**src/rtl/seq_subtractor_pkg.sv**
```systemverilog
// Shared types and defaults for the slice-serial subtractor.
// Latency: n/a (declarations only).
// Backpressure: n/a (declarations only).
package seq_subtractor_pkg;

  // Default operand width and bits handled per clock.
  localparam int DEF_WIDTH = 32;
  localparam int DEF_SLICE = 16;

  // Controller states: waiting for operands, slicing, holding a result.
  typedef enum logic [1:0] {
    IDLE = 2'd0,
    RUN  = 2'd1,
    DONE = 2'd2
  } state_t;

  // Slice counter width: enough to count 0..nslice-1, never below one bit.
  function automatic int idx_bits(input int nslice);
    return (nslice > 1) ? $clog2(nslice) : 1;
  endfunction

endpackage

```
**src/rtl/seq_subtractor_sub_slice.sv**
```systemverilog
// One slice of the subtract datapath: {c_out, d} = a + ~b + c_in.
// Latency: purely combinational.
// Backpressure: none; driven and consumed by the owning controller.
module sub_slice #(
  parameter int W = 16
) (
  output logic [W-1:0] d,
  output logic         c_out,
  input  logic [W-1:0] a,
  input  logic [W-1:0] b,
  input  logic         c_in
);

  // Carry-in of 1 with an inverted subtrahend forms the two's complement;
  // a carry-out of 1 therefore means "no borrow" out of this slice.
  assign {c_out, d} = {1'b0, a} + {1'b0, ~b} + {{W{1'b0}}, c_in};

endmodule

```
**src/rtl/seq_subtractor.sv**
```systemverilog
// Slice-serial a - b - b_in, LSB slice first, with flags (b_out, ovf, zero).
// Latency: result valid NSLICE cycles after acceptance; initiation interval NSLICE+2.
// Backpressure: out_valid holds with stable outputs until out_ready; in_ready low meanwhile.
module seq_subtractor
  import seq_subtractor_pkg::*;
#(
  parameter int WIDTH = DEF_WIDTH,
  parameter int SLICE = DEF_SLICE
) (
  input  logic             clk,
  input  logic             rst,
  input  logic             in_valid,
  output logic             in_ready,
  input  logic [WIDTH-1:0] a,
  input  logic [WIDTH-1:0] b,
  input  logic             b_in,
  output logic             out_valid,
  input  logic             out_ready,
  output logic [WIDTH-1:0] diff,
  output logic             b_out,
  output logic             ovf,
  output logic             zero
);

  // WIDTH is expected to be a whole multiple of SLICE.
  localparam int NSLICE = WIDTH / SLICE;
  localparam int IDX_W  = idx_bits(NSLICE);
  localparam logic [IDX_W-1:0] LAST_IDX = IDX_W'(NSLICE - 1);

  state_t           state;
  logic [IDX_W-1:0] idx;
  logic             carry;      // 1 = no borrow pending into the next slice
  logic [WIDTH-1:0] a_q;
  logic [WIDTH-1:0] b_q;

  logic [SLICE-1:0] a_sl;
  logic [SLICE-1:0] b_sl;
  logic [SLICE-1:0] d_sl;
  logic             c_sl;
  logic [WIDTH-1:0] diff_nxt;

  // Handshake outputs decode straight from the state register.
  assign in_ready  = (state == IDLE);
  assign out_valid = (state == DONE);

  // Pick the operand slices addressed by the slice counter.
  always_comb begin
    a_sl = '0;
    b_sl = '0;
    for (int k = 0; k < NSLICE; k++) begin
      if (idx == IDX_W'(k)) begin
        a_sl = a_q[k*SLICE +: SLICE];
        b_sl = b_q[k*SLICE +: SLICE];
      end
    end
  end

  sub_slice #(
    .W (SLICE)
  ) u_slice (
    .d     (d_sl),
    .c_out (c_sl),
    .a     (a_sl),
    .b     (b_sl),
    .c_in  (carry)
  );

  // Merge the fresh slice into the running difference; also feeds the flags on the last slice.
  always_comb begin
    diff_nxt = diff;
    for (int k = 0; k < NSLICE; k++) begin
      if (idx == IDX_W'(k)) begin
        diff_nxt[k*SLICE +: SLICE] = d_sl;
      end
    end
  end

  // Controller: accept operands, walk the slices, hold the result until taken.
  always_ff @(posedge clk or posedge rst) begin
    if (rst) begin
      state <= IDLE;
      idx   <= '0;
      carry <= 1'b0;
      a_q   <= '0;
      b_q   <= '0;
      diff  <= '0;
      b_out <= 1'b0;
      ovf   <= 1'b0;
      zero  <= 1'b0;
    end else begin
      case (state)
        IDLE: begin
          if (in_valid && in_ready) begin
            a_q   <= a;
            b_q   <= b;
            carry <= ~b_in;
            idx   <= '0;
            state <= RUN;
          end
        end
        RUN: begin
          diff  <= diff_nxt;
          carry <= c_sl;
          if (idx == LAST_IDX) begin
            idx   <= '0;
            state <= DONE;
            b_out <= ~c_sl;
            ovf   <= (a_q[WIDTH-1] != b_q[WIDTH-1]) &&
                     (diff_nxt[WIDTH-1] != a_q[WIDTH-1]);
            zero  <= (diff_nxt == '0);
          end else begin
            idx <= idx + 1'b1;
          end
        end
        DONE: begin
          // A simultaneous in_valid here is deliberately not taken; it is accepted from IDLE.
          if (out_ready) begin
            state <= IDLE;
          end
        end
        default: state <= IDLE;
      endcase
    end
  end

endmodule

```
**config.mk**
```make
export PLATFORM = asap7
export DESIGN_NAME = seq_subtractor
export DESIGN_NICKNAME = d
export VERILOG_FILES = /design/src/rtl/seq_subtractor_pkg.sv /design/src/rtl/seq_subtractor_sub_slice.sv /design/src/rtl/seq_subtractor.sv
export SDC_FILE = /design/constraint.sdc
export NUM_CORES = 1
export LEC_CHECK = 0
export BUFFER_PORTS_ARGS = -buffer_cell BUFx4_ASAP7_75t_R
export CORE_AREA = 3 3 16.8 17
export CORNER = BC
export DETAILED_ROUTE_END_ITERATION = 7
export DIE_AREA = 0 0 19.8 20
export PLACE_DENSITY_LB_ADDON = 0.2
export SLEW_MARGIN = 20
export SYNTH_ARGS = -nofsm -noshare
export SYNTH_HDL_FRONTEND = slang
export SYNTH_SLANG_ARGS = --single-unit
```
**constraint.sdc**
```tcl
# times in ps, capacitances in fF
create_clock -name clk -period 480 [get_ports clk]
set_clock_uncertainty 20 [all_clocks]
set_input_delay 0 -clock clk [delete_from_list [all_inputs] [get_ports clk]]
set_output_delay 0 -clock clk [all_outputs]
set_load 2 [all_outputs]
```
**asap7_excerpts/config.mk**
```make
# Some lines of asap7/config.mk
# The design's config.mk overrides what is set with ?=.
export DONT_USE_CELLS          = *x1p*_ASAP7* *xp*_ASAP7*
export DONT_USE_CELLS          += SDF* ICG*
export IO_PLACER_H             ?= M4
export IO_PLACER_V             ?= M5
export MIN_ROUTING_LAYER       ?= M2
export MIN_CLK_ROUTING_LAYER   ?= M4
export MAX_ROUTING_LAYER       ?= M7
```
**asap7_excerpts/tech.lef**
```lef
# Some lines of asap7/lef/asap7_tech_1x_201209.lef
LAYER M1
  TYPE ROUTING ;
  DIRECTION VERTICAL ;
  PITCH 0.036 ;
  WIDTH 0.018 ;
END M1
LAYER M2
  TYPE ROUTING ;
  DIRECTION HORIZONTAL ;
  WIDTH 0.018 ;
  PITCH 0.045 0.036 ;
END M2
LAYER M3
  TYPE ROUTING ;
  DIRECTION VERTICAL ;
  PITCH 0.036 ;
  WIDTH 0.018 ;
END M3
LAYER M4
  TYPE ROUTING ;
  DIRECTION HORIZONTAL ;
  PITCH 0.048 ;
  WIDTH 0.024 ;
END M4
LAYER M5
  TYPE ROUTING ;
  DIRECTION VERTICAL ;
  PITCH 0.048 ;
  WIDTH 0.024 ;
END M5
LAYER M6
  TYPE ROUTING ;
  DIRECTION HORIZONTAL ;
  PITCH 0.064 ;
  WIDTH 0.032 ;
END M6
LAYER M7
  TYPE ROUTING ;
  DIRECTION VERTICAL ;
  PITCH 0.064 ;
  WIDTH 0.032 ;
  TYPE ROUTING ;
  DIRECTION VERTICAL ;
END M7
# Some lines of asap7/lef/asap7sc7p5t_28_R_1x_220121a.lef
SITE asap7sc7p5t
  CLASS CORE ;
  SIZE 0.054 BY 0.270 ;
END asap7sc7p5t
```
**asap7_excerpts/setRC.tcl**
```tcl
# Some lines of asap7/setRC.tcl
# Resistance in kohm and capacitance in fF, per um of wire. Final timing uses extracted values instead.
set_layer_rc -layer M2 -resistance 4.62311E-02 -capacitance 1.84542E-01
set_layer_rc -layer M3 -resistance 3.63251E-02 -capacitance 1.53955E-01
set_layer_rc -layer M4 -resistance 2.03083E-02 -capacitance 1.89434E-01
set_layer_rc -layer M5 -resistance 1.93005E-02 -capacitance 1.71593E-01
set_layer_rc -layer M6 -resistance 1.18619E-02 -capacitance 1.76146E-01
set_layer_rc -layer M7 -resistance 1.25311E-02 -capacitance 1.47030E-01
set_wire_rc -signal -resistance 3.23151E-02 -capacitance 1.73323E-01
set_wire_rc -clock -resistance 5.13971E-02 -capacitance 1.44549E-01
```
**asap7_excerpts/cells.lib**
```liberty
/* An excerpt, not the whole library; the values are those that the flow read. It holds, for a
   selection of cell families, the type with the most total area after synthesis of the first run.
   It also covers part of the worst setup path after layout of the first run. Delay tables are given
   for some arcs of that path, cut to the rows and columns near its slews and loads. Units and
   nominal conditions, the same in each file, are given once. Everything else is left out. */
/* asap7/lib/NLDM/asap7sc7p5t_AO_RVT_FF_nldm_211120.lib.gz */
library (asap7sc7p5t_AO_RVT_FF_nldm_211120) {
  delay_model : table_lookup;
  capacitive_load_unit (1,ff);
  leakage_power_unit : "1pW";
  time_unit : "1ps";
  voltage_unit : "1V";
  input_threshold_pct_fall : 50;
  input_threshold_pct_rise : 50;
  nom_temperature : 0;
  nom_voltage : 0.77;
  output_threshold_pct_fall : 50;
  output_threshold_pct_rise : 50;
  slew_lower_threshold_pct_fall : 10;
  slew_lower_threshold_pct_rise : 10;
  slew_upper_threshold_pct_fall : 90;
  slew_upper_threshold_pct_rise : 90;
  operating_conditions (PVT_0P77V_0C) {
    process : 1;
    temperature : 0;
    voltage : 0.77;
  }
  cell (AO21x1_ASAP7_75t_R) {
    area : 0.08748;
    leakage_power () {
      value : 82.0151;
    }
    pin (Y) {
      direction : output;
      function : "(A1 * A2) + (B)";
    }
    pin (A1) {
      direction : input;
      capacitance : 0.620008;
    }
    pin (A2) {
      direction : input;
      capacitance : 0.634173;
    }
    pin (B) {
      direction : input;
      capacitance : 0.634463;
    }
  }
}
/* asap7/lib/NLDM/asap7sc7p5t_INVBUF_RVT_FF_nldm_220122.lib.gz */
library (asap7sc7p5t_INVBUF_RVT_FF_nldm_211120) {
  lu_table_template (delay_template_7x7_x1) {
    variable_1 : input_net_transition;
    variable_2 : total_output_net_capacitance;
  }
  cell (BUFx3_ASAP7_75t_R) {
    area : 0.08748;
    pin (Y) {
      direction : output;
      function : "A";
      timing () {
        related_pin : "A";
        timing_sense : positive_unate;
        timing_type : combinational;
        cell_fall (delay_template_7x7_x1) {
          index_1 ("20, 40, 80");
          index_2 ("23.04, 46.08");
          values ( \
            "35.091, 52.977", \
            "40.0614, 57.9568", \
            "47.0131, 64.9496" \
          );
        }
      }
    }
    pin (A) {
      direction : input;
      capacitance : 0.693513;
    }
  }
  cell (INVx1_ASAP7_75t_R) {
    area : 0.04374;
    pin (Y) {
      direction : output;
      function : "!A";
      timing () {
        related_pin : "A";
        timing_sense : negative_unate;
        timing_type : combinational;
        cell_rise (delay_template_7x7_x1) {
          index_1 ("5, 10, 20");
          index_2 ("1.44, 2.88, 5.76");
          values ( \
            "7.10554, 10.9386, 18.4988", \
            "8.77241, 12.5882, 20.1878", \
            "11.5546, 16.0743, 23.6779" \
          );
        }
      }
    }
    pin (A) {
      direction : input;
      capacitance : 0.683716;
    }
  }
}
/* asap7/lib/NLDM/asap7sc7p5t_OA_RVT_FF_nldm_211120.lib.gz */
library (asap7sc7p5t_OA_RVT_FF_nldm_211120) {
  lu_table_template (delay_template_7x7_x1) {
    variable_1 : input_net_transition;
    variable_2 : total_output_net_capacitance;
  }
  cell (OA211x2_ASAP7_75t_R) {
    area : 0.11664;
    pin (Y) {
      direction : output;
      function : "(A1 * B * C) + (A2 * B * C)";
      timing () {
        related_pin : "A2";
        timing_sense : positive_unate;
        timing_type : combinational;
        cell_fall (delay_template_7x7_x1) {
          index_1 ("5, 10, 20");
          index_2 ("1.44, 2.88");
          values ( \
            "22.2619, 25.0591", \
            "23.5575, 26.3436", \
            "26.6167, 29.4031" \
          );
        }
      }
    }
    pin (A1) {
      direction : input;
      capacitance : 0.541166;
    }
    pin (A2) {
      direction : input;
      capacitance : 0.570419;
    }
    pin (B) {
      direction : input;
      capacitance : 0.437017;
    }
    pin (C) {
      direction : input;
      capacitance : 0.447261;
    }
  }
  cell (OA21x2_ASAP7_75t_R) {
    area : 0.10206;
    leakage_power () {
      value : 118.393;
    }
    pin (Y) {
      direction : output;
      function : "(A1 * B) + (A2 * B)";
    }
    pin (A1) {
      direction : input;
      capacitance : 0.618357;
    }
    pin (A2) {
      direction : input;
      capacitance : 0.64849;
    }
    pin (B) {
      direction : input;
      capacitance : 0.636321;
    }
  }
}
/* asap7/lib/NLDM/asap7sc7p5t_SIMPLE_RVT_FF_nldm_211120.lib.gz */
library (asap7sc7p5t_SIMPLE_RVT_FF_nldm_250407) {
  lu_table_template (delay_template_7x7) {
    variable_1 : input_net_transition;
    variable_2 : total_output_net_capacitance;
  }
  cell (AND5x2_ASAP7_75t_R) {
    area : 0.2916;
    pin (Y) {
      direction : output;
      function : "(A * B * C * D * E)";
      timing () {
        related_pin : "E";
        timing_sense : positive_unate;
        timing_type : combinational;
        cell_rise (delay_template_7x7) {
          index_1 ("10, 20, 40");
          index_2 ("5.76, 11.52");
          values ( \
            "36.7176, 45.8078", \
            "37.9501, 47.04", \
            "39.7124, 48.8193" \
          );
        }
      }
    }
    pin (A) {
      direction : input;
      capacitance : 1.08663;
    }
    pin (B) {
      direction : input;
      capacitance : 1.0386;
    }
    pin (C) {
      direction : input;
      capacitance : 1.07039;
    }
    pin (D) {
      direction : input;
      capacitance : 1.03709;
    }
    pin (E) {
      direction : input;
      capacitance : 1.02537;
    }
  }
  cell (NAND2x1_ASAP7_75t_R) {
    area : 0.08748;
    cell_leakage_power : 73.0228;
    leakage_power () {
      value : 73.0228;
    }
    pin (Y) {
      direction : output;
      function : "(!A) + (!B)";
    }
    pin (A) {
      direction : input;
      capacitance : 1.07898;
    }
    pin (B) {
      direction : input;
      capacitance : 1.08055;
    }
  }
  cell (XNOR2x1_ASAP7_75t_R) {
    area : 0.17496;
    pin (Y) {
      direction : output;
      function : "(A * B) + (!A * !B)";
      timing () {
        related_pin : "A";
        timing_sense : non_unate;
        timing_type : combinational;
        cell_rise (delay_template_7x7) {
          index_1 ("10, 20");
          index_2 ("1.44, 2.88, 5.76");
          values ( \
            "10.9251, 14.7285, 22.164", \
            "13.867, 17.9311, 25.3435" \
          );
        }
      }
    }
    pin (A) {
      direction : input;
      capacitance : 1.68122;
    }
    pin (B) {
      direction : input;
      capacitance : 1.69924;
    }
  }
}
/* asap7/lib/NLDM/asap7sc7p5t_SEQ_RVT_FF_nldm_220123.lib */
library (asap7sc7p5t_SEQ_RVT_FF_nldm_220123) {
  lu_table_template (delay_template_7x7) {
    variable_1 : input_net_transition;
    variable_2 : total_output_net_capacitance;
  }
  cell (DFFASRHQNx1_ASAP7_75t_R) {
    area : 0.37908;
    leakage_power () {
      value : 190.671;
    }
    pin (QN) {
      direction : output;
      function : "IQN";
      timing () {
        related_pin : "CLK";
        timing_sense : non_unate;
        timing_type : rising_edge;
        cell_fall (delay_template_7x7) {
          index_1 ("20, 40, 80");
          index_2 ("2.88, 5.76, 11.52");
          values ( \
            "51.0991, 60.73, 76.2625", \
            "55.2367, 64.8754, 80.4174", \
            "60.7485, 70.3828, 85.9414" \
          );
        }
      }
    }
    pin (CLK) {
      direction : input;
      capacitance : 0.503152;
    }
    pin (D) {
      direction : input;
      capacitance : 0.623429;
    }
    pin (RESETN) {
      direction : input;
      capacitance : 0.802909;
    }
    pin (SETN) {
      direction : input;
      capacitance : 1.16446;
    }
    ff (IQN,IQNN) {
      clear : "!SETN";
      clocked_on : "CLK";
      next_state : "!D";
      preset : "!RESETN";
    }
  }
}
```
# Use of the excerpt's cells after synthesis of the first run
[synth_cells_by_type]
columns = ["cell", "count", "total_area_um2"]
rows = [
  ["DFFASRHQNx1", 103, 39.045],
  ["OA21x2", 90, 9.185],
  ["NAND2x1", 78, 6.823],
  ["AO21x1", 59, 5.161],
  ["INVx1", 73, 3.193],
  ["OA211x2", 13, 1.516],
  ["AND5x2", 3, 0.875],
  ["XNOR2x1", 2, 0.350],
  ["other types (39)", 236, 27.192],
  ["total", 657, 93.341],
]

# Slew, load and delay along the final worst setup path of the first run
# With extracted wires. A load is pins plus wire; the timer also models wire resistance, so a delay can differ from the table's value at that load.
[layout_launch]
path_type = "register to register"
launch_clk_at_ps = 48.5
[layout_path_arcs]
columns = ["cell", "pins", "edge_in_out", "wire_delay_in_ps", "input_transition_ps", "load_cap_fF", "cell_delay_ps"]
rows = [
  ["DFFASRHQNx1", "CLK -> QN", "rise -> fall", 0.0, 23.1, 4.69, 57.6],
  ["BUFx3", "A -> Y", "fall -> fall", 0.2, 37.5, 31.25, 39.9],
  ["AND2x2", "A -> Y", "fall -> fall", 10.9, 69.5, 0.74, 29.3],
  ["AO21x1", "B -> Y", "fall -> fall", 0.1, 7.7, 2.16, 19.6],
  ["INVx1", "A -> Y", "fall -> rise", 0.1, 15.2, 2.31, 12.7],
  ["FAx1", "B -> CON", "rise -> fall", 0.2, 17.6, 2.81, 24.4],
  ["MAJx2", "A -> Y", "fall -> fall", 0.3, 35.9, 1.36, 27.2],
  ["OA211x2", "A2 -> Y", "fall -> fall", 0.1, 9.3, 1.72, 23.9],
  ["XNOR2x1", "A -> Y", "fall -> rise", 0.1, 11.9, 3.88, 17.7],
  ["AND5x2", "B -> Y", "rise -> rise", 0.3, 28.9, 1.45, 30.2],
  ["AND5x2", "E -> Y", "rise -> rise", 0.2, 12.3, 1.26, 29.9],
  ["AND5x2", "E -> Y", "rise -> rise", 0.1, 11.5, 0.81, 29.1],
  ["AO22x2", "B1 -> Y", "rise -> rise", 0.1, 10.4, 0.67, 15.4],
]
[layout_capture]
arrival_ps = 418.1
required_time_ps = 496.1
setup_slack_ps = 78.0

==> results of run 1 <==
==> layer usage <==
layer	GRT usage (%)	vias up
M1	-	3147
M2	15.5	4498
M3	12.8	508
M4	2.82	57
M5	2.26	0
M6	0	0
M7	0	-
==> area by class of cell <==
type | count | area (sq um) | area share [%]
flip-flops and latches | 103 | 39.0 | 28.9
repair buffers | 449 | 36.0 | 26.6
clock buffers | 13 | 1.57 | 1.17
tie cells | 103 | 4.51 | 3.33
inverters | 74 | 3.30 | 2.44
well taps | 100 | 2.92 | 2.16
clock inverters | 2 | 0.160 | 0.119
multi-input cells | 445 | 47.7 | 35.3
==> registers in the layout, indices dropped and copies added (netlist names) <==
signal and cells:
zero 1, carry 1, a_q 32, idx 1, diff 32, b_q 32, ovf 1, state 2
b_out 1
==> cell families (layout without fill, tap and decap cells) <==
group	after synthesis	in the layout	synth area share (%)
AO/OA/AOI/OAI	204	204	23.5
XOR/XNOR	33	33	5.70
adder cells (fa/ha/maj)	10	10	1.56
buffers and inverters	108	538	7.12
flip-flops	103	103	41.8
other	1	103	0.0469
AND/OR/NAND/NOR	198	198	20.2
==> stage by stage <==
stage          std cells  util, %  setup WS, ps  hold slack [ps]
5_1_grt             1289     72.7          69.5            -4.50
3_3_place_gp         938     58.6          97.4           -0.619
4_1_cts             1146     67.1          82.5            -53.9
3_5_place_dp         938     58.6          88.0           -0.407
6_report            1289     72.7          78.0            -2.14
2_1_floorplan        759        -          51.1            -18.5
==> cells in the mapped netlist, types with 5 or more instances <==
cell type,instances
OA21x2,90
AND2x2,45
AO221x1,7
XOR2x2,7
NAND2x1,78
AND3x1,16
OR3x4,9
OR3x1,9
AOI21x1,14
DFFASRHQNx1,103
MAJx2,8
AND5x1,5
AO21x1,59
OA211x2,13
BUFx2,25
XNOR2x2,24
NOR2x1,16
INVx1,73
==> power by group <==
part / switching (uW) / internal [uW] / total [uW] / leakage (uW)
combinational: 1010 / 1180 / 2190 / 0.0616
sequential: 132 / 573 / 705 / 0.0125
clock: 107 / 82.8 / 190 / 0.00138
total: 1250 / 1840 / 3090 / 0.0755
==> critical path, delay by kind of cell (launching register included) <==
| family | cells | cell delay, ps |
|---|---|---|
| and+or+nand+nor | 4 | 119 |
| AOI/OAI and AO/OA | 3 | 59 |
| DFF | 1 | 58 |
| buffers and inverters | 2 | 53 |
| adders and majority gates | 2 | 52 |
| xor gates and xnor gates | 1 | 18 |
==> path summary, 6_finish.rpt <==
| path | endpoint | cells past startpoint | startpoint |
|---|---|---|---|
| min reg2reg | b_out | 1 | b_out |
| min | b_q[31] | 6 | rst |
| max in group asynchronous | diff[31] | 7 | rst |
| max | zero | 12 | idx |
| min in group clk | carry | 7 | b_in |
| max reg2reg | zero | 12 | idx |
==> results.md, run 1 <==
CTS:
- The buffers inserted during post-CTS setup optimization is 0.
- TritonCTS built the clock tree.
- The tree is rooted in a BUFx4.
- After clock tree synthesis, the flow added hold-fix buffers numbering 193.
- The deepest clock path buffer count is 2.
- The number of clock buffers inserted by TritonCTS is 9.
- After clock tree synthesis, the clock-pin slew on the worst setup and hold paths is 23 ps.
- The later pin in the worst-skew pair is clocked with a latency of 51 ps.
- The clock sink count is 103.
- The number of levels in the clock H-tree is 3.
- The post-cts sizing count is 0.

Synthesis:
- The biggest area contributor in the post-synthesis netlist is DFFASRHQNx1.
- The top cell type's share of synthesized area is 41.8%.
- Sequential cells were found to cover 41.8% of the synthesized design area.
- In this run the mean area of a mapped cell was 0.142 sq um.
- The share of synthesized flip-flops with an asynchronous set or reset is 100%.
- The dominant synthesized flop cell is DFFASRHQNx1.
- The number of library cell types mapped by synthesis is 47.
- The count of yosys warnings during synthesis is 1.
- In this run, synthesis produced a sequential element count of 103.
- The synthesized netlist occupies a cell area of 93.3 sq um.
- In the post-synthesis netlist, the biggest area contributors are DFFASRHQNx1 (42%), OA21x2 (9.8%), NAND2x1 (7.3%).
- Synthesis produced a netlist whose cell count is 657.

Setup path:
- The most prevalent standard cell on the critical path is AND5x2.
- For the worst setup path, the data required time is 496 ps.
- The path type of the worst setup path is reg2reg.
- The arrival time reported for the critical path endpoint is 418 ps.
- The critical path goes through BUFx3, AND2x2, AO21x1, INVx1, FAx1, MAJx2, OA211x2, XNOR2x1, AND5x2, AND5x2, AND5x2, AO22x2.
- On the critical path, the stage with the largest delay is an instance of DFFASRHQNx1.
- The startpoint class of the critical path is a flop.
- The kind of capture point of the worst setup path is a flop.
- The maximum cell stage delay along the critical path is 58 ps.
- In this run the register-to-register setup slack is 78 ps.
- Of all nets on the critical path, the largest fanout is 37.

Final layout:
- The library cell used most frequently in the layout, excluding fill and tap cells, is BUFx2.
- Compared with the post-synthesis result, the final layout area differs by 44.8%.
- In the final design database the tool counted 1256 nets.
- Counting the fill cells in the layout gives 858.
- Leaving out fill and tap cells, the most frequent cells in the layout are BUFx2 (337), BUFx4 (114), DFFASRHQNx1 (103), TIEHIx1 (103), OA21x2 (90).
- The design area is 135 sq um.
- The number of antenna repair diodes is 0.
- Of the cells placed in the final design, the portion with a size suffix greater than 1 is 57.7%.

Floorplan:
- The full die area is 396 sq um.
- The standard cell core area is 186 sq um.
- The width of the chip is 19.8 um.
- The number of standard-cell rows in the floorplan is 50.
- The die is 20 um tall.
- The initial cell density of the core is 50.2%.
- The top-level I/O count is 106.

Route:
- The routed design has 2550 um of wire.
- The uppermost layer routed is M5.
- Detailed routing placed a total of 306 um of wire on M4.
- In the routed design, unresolved DRC markers number 0.
- The detail route stage leaves a number of antenna-violating nets equal to 0.
- In this run, the number of DRC markers left after iteration 0 of detailed routing was 154.
- In the final routing, the length of wire on M2 measures 889 um.
- The via total after detailed routing is 8210.
- The pre-antenna-repair detailed-routing pass consisted of 4 iterations.
- After detailed routing, the average wire length per cell comes to 1.98 um.
- The via count normalized by instance count is 6.37.
- Detailed routing placed a total of 1260 um of wire on M3.

STA:
- Setup repair after global routing left no endpoint under its margin.
- The final critical path time including I/O delays and setup is 402 ps.
- After layout, the worst path uses 83.8% of the clock period.
- Adding up every negative setup slack in the final design gives 0 ps.
- The slew at the pin closest to its max-slew limit is 167 ps.
- The number of setup violations in the final report is 0.
- The final hold violation count is 5.
- The remaining max-slew budget at the tightest pin is 48.0%.
- The count of final max-slew check failures is 0.
- Static timing analysis puts the maximum clock frequency at 2.49 GHz.
- The final hold slack is -2.14 ps.

Outcome:
- The flow ran to the end, but the final reports show violations.
- The checks that failed: negative hold slack.

Global route:
- The remaining global-route overflow is 0.
- Entering global routing, the biggest net connects 104 pins.
- Global routing consumed, over all layers together, 6.82% of the routing resources.
- The first global-routing pass estimated 3530 um of wire.
- The via count of the first global-routing pass is 7002.

Placement:
- The number of input and output port buffers inserted is 105.
- At the end of routability-driven placement, the weighted congestion stood at 0.551.
- The placed wire-length estimate is 1630 um.
- In this run the cell area measured after placement is 109 sq um.

Pwr:
- The peak supply drop is 6.37 mV.
- Dividing total power by cell area gives a power density of 22900 nW/um^2.
- For this design the static power due to leakage is 0.0755 uW.
- The overall power consumption is 3090 uW.

Run:
- Max-cap violations in this run came to 0.

Hold path:
- The path type of the worst min-delay path is in2async.
Power figures use the tool's default switching activity.
==> run 2: changes to the inputs <==
==> constraint.sdc (replaced) <==
# times in ps, capacitances in fF
create_clock -name clk -period 390 [get_ports clk]
set_clock_uncertainty 20 [all_clocks]
set_input_delay 0 -clock clk [delete_from_list [all_inputs] [get_ports clk]]
set_output_delay 0 -clock clk [all_outputs]
set_load 2 [all_outputs]
==> run 2 against run 1 <==
Net effect: the run still ends with negative hold slack unresolved; critical endpoint unchanged; routed wire length up 2.3%; largest cell class unchanged; largest power group unchanged; setup slack worse by 65 ps; sequential share of layout area down 0.17 points.
==> results.md, run 2 (same netlist as run 1, synthesis figures left out) <==
Outcome:
- The flow ran to the end, but the final reports show violations.
- The checks that failed: negative hold slack.

Global route:
- The global-route wire length before repair is 3580 um (+1.4%).
- The via count of the first global-routing pass is 7083 (+1.2%).
- The M3 demand-to-capacity share in global routing is 13.0% (+0.16 points).
- The total track usage is 6.95% (+0.13 points).
- In this run the most used layer during global routing was M2.
- The largest net degree at the start of global routing is 57 (-45%).
- The M2 usage is 15.5% (+0.065 points).
- The routing usage on M4 was 3.09% (+0.27 points).
- The remaining global-route overflow is 0 (unchanged).

Route:
- The number of remaining DRC errors is 0 (unchanged).
- The routed wire length per instance is 2.02 um (+2.1%).
- The post-detailed-route count of antenna-violating nets came to 0 (unchanged).
- The count of TritonRoute iterations in the first routing pass is 3 (-1).
- The via total after detailed routing was 8284 (+0.90%).
- The detailed router's first-iteration violation count is 129 (-16%).
- The total wire length after detailed routing is 2610 um (+2.3%).
- The via count normalized by instance count is 6.42 (+0.75%).

Final layout:
- The final cell count without fillers is 1291 (+0.16%).
- The area used by sequential logic in the layout is 39.0 sq um (unchanged).
- The number of antenna repair diodes came to 0 (unchanged).
- The total number of nets in the final design is 1257 (+0.080%).
- Compared with the post-synthesis result, the final layout area differs by 45.6%.
- The fill cell total of the finished layout is 808 (-5.8%).
- The most common library cell in the layout ignoring fill and taps is BUFx2.
- In the layout the commonest cells are BUFx2 (337), BUFx4 (114), DFFASRHQNx1 (103), TIEHIx1 (103), OA21x2 (90).
- The fraction of final layout cells with drive strength greater than 1 is 57.9% (+0.16 points).
- The design area is 136 sq um (+0.60%).
- The area occupied by multi-input gates is 48.0 sq um (+0.61%).
- The largest registers in the layout are a_q: 32 flops, b_q: 32 flops, diff: 32 flops.

Setup path:
- The maximum cell stage delay along the critical path is 63 ps (+5 ps).
- Traced cell by cell, the critical path runs through BUFx3, AND2x2, AO21x1, INVx1, FAx1, MAJx2, OA211x2, OA211x2, OAI21x1, AND5x2, AND5x1, AO22x2.
- The worst-case reg-to-reg path depth is 12 (unchanged).
- The setup path with the least slack is of type reg2reg.
- In this run the critical register-to-register path is launched from idx.
- The worst setup path is captured at a flop.
- The maximum fanout along the worst path is 12 (-68%).
- The startpoint class of the critical path is a flop.
- The destination of the worst register-to-register timing path is zero.
- For this design, the slowest cell found on the critical path is DFFASRHQNx1.
- The arrival time reported for the critical path endpoint is 394 ps (-24 ps).
- The internal reg-to-reg setup slack is 13 ps (-65 ps).
- The data required time of the critical path was 407 ps (-89 ps).
- The most prevalent standard cell on the critical path is OA211x2.

Pwr:
- The combinational share of power is 70.8% (-0.2 points).
- The overall power consumption is 3860 uW (+25%).
- The design internal power is 2310 uW (+25%).
- The switching power total is 1550 uW (+24%).
- The power share of the sequential group came to 22.5% (-0.3 points).
- The total power per unit cell area was 28400 nW/um^2 (+24%).
- The cell leakage power is 0.0764 uW (+1.1%).
- The fraction of power spent switching nets is 40.3% (-0.19 points).
- The peak supply drop is 9.29 mV (+46%).
- The clock share of power is 6.7% (+0.5 points).

Placement:
- The total instance count after detailed placement is 939 (+0.11%).
- The number of input and output port buffers inserted is 105 (unchanged).
- The post-detailed-placement cell area is 109 sq um (+0.46%).
- The final weighted congestion of routability-driven global placement came to 0.541 (-1.9%).
- The placed wire-length estimate is 1660 um (+1.9%).

Floorplan:
- The top-level I/O count is 106 (unchanged).
- The initial cell density of the core is 50.2% (unchanged).
- The full die area is 396 sq um (unchanged).
- The die span in y is 20 um (unchanged).
- The width of the chip is 19.8 um (unchanged).
- The number of standard-cell rows in the floorplan was 50 (unchanged).
- The standard cell core area is 186 sq um (unchanged).

CTS:
- The number of levels in the clock H-tree was 3 (unchanged).
- The clock transition at the register clock pins on the worst setup and hold paths after CTS is 25 ps (+2 ps).
- In this run the clock root is driven by a BUFx4.
- The insertion delay to the later sink of the worst-skew pair is 52 ps (about the same).
- The deepest clock path buffer count is 2 (unchanged).
- The clock sink count is 103 (unchanged).
- TritonCTS built the clock tree.
- The number of clock buffers inserted by TritonCTS came to 9 (unchanged).

STA:
- The final hold violation count is 4 (-1).
- The sum of negative setup slack is 0 ps (unchanged).
- The final hold slack is -2.01 ps (+0.135 ps).
- The share of the cycle needed by the critical path after routing came to 96.8% (+13 points).
- The highest attainable clock frequency is 2.65 GHz (+6.5%).
- Setup repair after global routing left no endpoint under its margin.
- The number of setup violations in the final report is 0 (unchanged).
- The slew at the pin closest to its max-slew limit was 151 ps (-15.1 ps).
- The remaining max-slew budget at the tightest pin is 52.7% (+4.7 points).
- The count of final max-slew check failures is 0 (unchanged).
- The final critical path time including I/O delays and setup is 377 ps (-24.5 ps).

Run:
- The max-capacitance violation count is 0 (unchanged).

Hold path:
- The path type of the worst min-delay path is in2async.
## run 2: cell count changes in the layout (fill, tap and decap cells not counted), sizes merged
cell / delta
BUF: +3
INV: -1
## run 2: power by group through the flow
stage / registers, uW / logic [uW] / clock network [uW]
4_1_cts: 867 / 2670 / 259
6_report: 869 / 2730 / 259
3_5_place_dp: 880 / 2500 / 0
3_3_place_gp: 877 / 2470 / 0
2_1_floorplan: 858 / 2240 / 0
5_1_grt: 881 / 2840 / 269
## run 2: layout make-up
type / instances / share of cell area (%)
well taps: 100 / 2.15
clock inverters: 1 / 0.0536
flip-flops and latches: 103 / 28.7
inverters: 74 / 2.42
tie cells: 103 / 3.31
repair buffers: 450 / 26.6
multi-input cells: 445 / 35.3
clock buffers: 15 / 1.46
## run 2: metrics by stage
step	util, %	setup WS [ps]
2_1_floorplan	-	-7.24
3_3_place_gp	58.8	22.1
3_5_place_dp	58.8	16.5
4_1_cts	67.5	12.4
5_1_grt	73.1	5.07
6_report	73.1	12.5
## run 2: worst max-delay path by stage
| stage | from | endpoint | slack, ps | cells past startpoint |
|---|---|---|---|---|
| 2_1_floorplan | idx | zero | -7 | 15 |
| 3_3_place_gp | idx | zero | 22 | 12 |
| 3_5_place_dp | idx | zero | 16 | 12 |
| 4_1_cts | idx | zero | 12 | 12 |
| 5_1_grt | idx | zero | 5 | 12 |
| 6_report | idx | zero | 13 | 12 |
## run 2: timing repair
item | in CTS | in global routing
endpoints found under the hold margin | 114 | 114
setup buffers | 0 | 0
resized for setup | 0 | 0
hold buffers | 193 | 143
## run 2: metal layers
metal  vias to the layer above  wire (um)  share of wire (%)
M1                        3148          -                  -
M3                         577       1280                 49
M5                           0        114                4.4
M2                        4496        881                 34
M7                           -          0                  0
M4                          63        329                 13
M6                           0          0                  0
## run 2: critical path, delay by kind of cell (launching register included)
kind	cells	cell delay, ps
flip-flops	1	63
adder cells (fa/ha/maj)	2	58
AND/OR/NAND/NOR	3	81
AO/OA/AOI/OAI	5	98
buffers and inverters	2	43
==> run 3: changes to the inputs <==
--- a/config.mk
+++ b/config.mk
@@ -5,11 +5,11 @@
 export SDC_FILE = /design/constraint.sdc
 export NUM_CORES = 1
 export LEC_CHECK = 0
-export BUFFER_PORTS_ARGS = -buffer_cell BUFx4_ASAP7_75t_R
 export CORE_AREA = 3 3 16.8 17
 export CORNER = BC
 export DETAILED_ROUTE_END_ITERATION = 7
 export DIE_AREA = 0 0 19.8 20
+export DONT_BUFFER_PORTS = 1
 export PLACE_DENSITY_LB_ADDON = 0.2
 export SLEW_MARGIN = 20
 export SYNTH_ARGS = -nofsm -noshare
==> run 3 against run 2 <==
Net effect: the run still ends with negative hold slack unresolved; critical path depth grew 1; count of clock-buffer cells in the layout shrank 1; non-clock buffer count shrank 57; sequential share of layout area grew 1.7 points; utilization shrank 4.1 points; setup slack gained 13 ps; first-iteration DRC count grew 24%; flip-flop and latch count is the same; final cell count shrank 4.4%; register-to-register slack gained 13 ps; fmax grew 3.6%.
==> results.md, run 3 (same netlist as run 1, synthesis figures left out) <==
STA:
- The highest attainable clock frequency was 2.75 GHz (+3.6%).
- The slew at the pin closest to its max-slew limit was 153 ps (+1.43 ps).
- The final critical path time including I/O delays and setup is 364 ps (-13.2 ps).
- Setup repair after global routing left no endpoint under its margin.
- The remaining max-slew budget at the tightest pin came to 52.2% (-0.45 points).
- The number of setup violations in the final report is 0 (unchanged).
- The count of final max-slew check failures came to 0 (unchanged).
- The final hold violation count is 10 (+6).
- The share of the cycle needed by the critical path after routing is 93.4% (-3.4 points).
- The final hold slack came to -38.0 ps (-36.0 ps).

Route:
- The post-detailed-route count of antenna-violating nets is 0 (unchanged).
- The detailed-routed wire length on M3 came to 1310 um (+1.8%).
- The routed wire length per instance was 2.16 um (+6.9%).
- The via count normalized by instance count is 6.61 (+3.0%).
- The number of remaining DRC errors came to 0 (unchanged).
- The via total after detailed routing came to 8157 (-1.5%).
- The detailed router's first-iteration violation count came to 160 (+24%).
- The wire length on M4 came to 383 um (+16%).
- The total wire length after detailed routing came to 2670 um (+2.2%).
- The count of TritonRoute iterations in the first routing pass is 4 (+1).
- The M2 routed wirelength after detailed routing is 876 um (-0.57%).

Setup path:
- Grouping stages by cell kind, the critical path spends the most delay in compound AO/OA/AOI/OAI gates.
- The data required time of the critical path is 407 ps (about the same).
- The startpoint class of the critical path is a flop.
- The maximum fanout along the worst path came to 18 (+6).
- The largest individual stage delay along the critical path comes from the cell DFFASRHQNx1.
- The number of buffer and inverter instances along the worst setup path is 3 (+1).
- Walking the worst path, the cells encountered are BUFx6f, INVx4, AO21x1, FAx1, INVx1, FAx1, MAJx2, OA211x2, OA211x2, OAI21x1, AND5x2, AND5x1, AO22x2.
- The maximum cell stage delay along the critical path is 45 ps (-18 ps).
- The arrival time reported for the critical path endpoint is 381 ps (-13 ps).
- The critical path in this run is classified as reg2reg.
- The kind of capture point of the worst setup path is a flop.

CTS:
- The clock tree root buffer cell is BUFx4.
- The clock sink count is 103 (unchanged).
- The post-cts sizing count is 0 (unchanged).
- The clock tree from TritonCTS is built.
- The clock transition at the register clock pins on the worst setup and hold paths after CTS is 24 ps (about the same).
- The insertion delay to the later sink of the worst-skew pair was 52 ps (about the same).
- The deepest clock path buffer count is 2 (unchanged).
- The number of levels in the clock H-tree is 3 (unchanged).
- The number of clock buffers inserted by TritonCTS is 9 (unchanged).

Global route:
- The largest net degree at the start of global routing came to 56 (-1.8%).
- The via count of the first global-routing pass is 6509 (-8.1%).
- The total track usage came to 6.61% (-0.34 points).
- The remaining global-route overflow is 0 (unchanged).
- The global-route wire length before repair came to 3390 um (-5.4%).

Floorplan:
- The width of the chip is 19.8 um (unchanged).
- The full die area is 396 sq um (unchanged).
- The number of standard-cell rows in the floorplan came to 50 (unchanged).
- The top-level I/O count was 106 (unchanged).
- The initial cell density of the core is 50.2% (unchanged).
- The die span in y is 20 um (unchanged).
- The standard cell core area is 186 sq um (unchanged).

Placement:
- The post-detailed-placement cell area is 98.7 sq um (-9.8%).
- The final weighted congestion of routability-driven global placement is 0.568 (+5.0%).
- The number of input and output port buffers inserted came to 0 (-100%).
- The placed wire-length estimate came to 1660 um (-0.39%).

Final layout:
- The layout overhead on the synthesized area is 37.6%.
- In the layout the commonest cells are BUFx2 (385), DFFASRHQNx1 (103), TIEHIx1 (103).
- The fill cell total of the finished layout is 872 (+7.9%).
- The number of antenna repair diodes came to 0 (unchanged).
- The design area is 128 sq um (-5.5%).
- The largest registers in the layout are a_q: 32 flops, b_q: 32 flops, diff: 32 flops.
- The fraction of final layout cells with drive strength greater than 1 is 55.7% (-2.1 points).
- Leaving out fill and tap cells, the most frequent cell in the layout is BUFx2.
- The total number of nets in the final design came to 1200 (-4.5%).

Outcome:
- The flow ran to the end, but the final reports show violations.
- The final reports fail on negative hold slack.

Run:
- The max-capacitance violation count was 0 (unchanged).

Hold path:
- The min-delay analysis places its worst path in the category in2reg.
run 3: changes by cell type in the layout (fill, tap and decap cells not counted):
cell,change
BUFx3,+2
INVx4,+1
BUFx4,-105
BUFx8,-2
BUFx2,+48
BUFx12,-1
run 3: routing by layer:
layer	vias to the layer above	share of wire (%)	track usage [%]
M6	0	0	0
M2	4468	33	15.1
M3	594	49	11.6
M7	-	0	0
M1	3036	-	-
M5	0	3.7	2.19
M4	59	14	3.64
run 3: worst reg2reg max path: cells and delay by family, from the launching register on:
kind | cells | stage delay, ps
compound gates | 5 | 99
fa+ha+maj | 3 | 72
simple gates | 2 | 63
buf+inv | 3 | 53
flops | 1 | 45
run 3: repair_timing:
item | in CTS | in global routing
endpoints found under the setup margin | 0 | 3
setup buffers | 0 | 1
hold endpoints to repair | 115 | 65
hold buffers | 174 | 208
run 3: area by class of cell:
| cell class | instances | area [sq um] | share of cell area [%] |
|---|---|---|---|
| Clock buffer | 14 | 1.55 | 1.20 |
| Timing Repair Buffer | 393 | 29.0 | 22.6 |
| Inverter | 74 | 3.30 | 2.57 |
| Multi-Input combinational cell | 445 | 48.0 | 37.3 |
| Sequential cell | 103 | 39.0 | 30.4 |
| Clock inverter | 2 | 0.160 | 0.125 |
| Tie cell | 103 | 4.51 | 3.51 |
| Tap cell | 100 | 2.92 | 2.27 |
run 3: final timing paths:
kind                            slack, ps  endpoint  cells past startpoint  startpoint
max in group asynchronous             274   b_q[31]                      8         rst
worst max-delay path                   26      zero                     13         idx
min in group asynchronous               5   a_q[15]                      8         rst
worst max register to register         26      zero                     13         idx
worst min register to register         20     b_out                      1       b_out
worst min-delay path                  -38   b_q[18]                      5       b[18]
run 3: stage by stage:
| stage | TNS [ps] | setup WS (ps) | instances | hold WS (ps) | util (%) |
|---|---|---|---|---|---|
| floorplan | -7.24 | -7.24 | 759 | -18.5 | - |
| global placement | 0 | 15.8 | 835 | -18.1 | 53.1 |
| detailed placement | 0 | 9.32 | 835 | -17.8 | 53.1 |
| CTS | 0 | 3.64 | 1025 | -48.7 | 60.8 |
| global route | 0 | 19.3 | 1234 | -40.2 | 69.1 |
| finish | 0 | 25.7 | 1234 | -38.0 | 69.1 |
Power of run 3 is not shown: default switching activity piles up to over one toggle a cycle in this logic, so the estimate is an artifact.
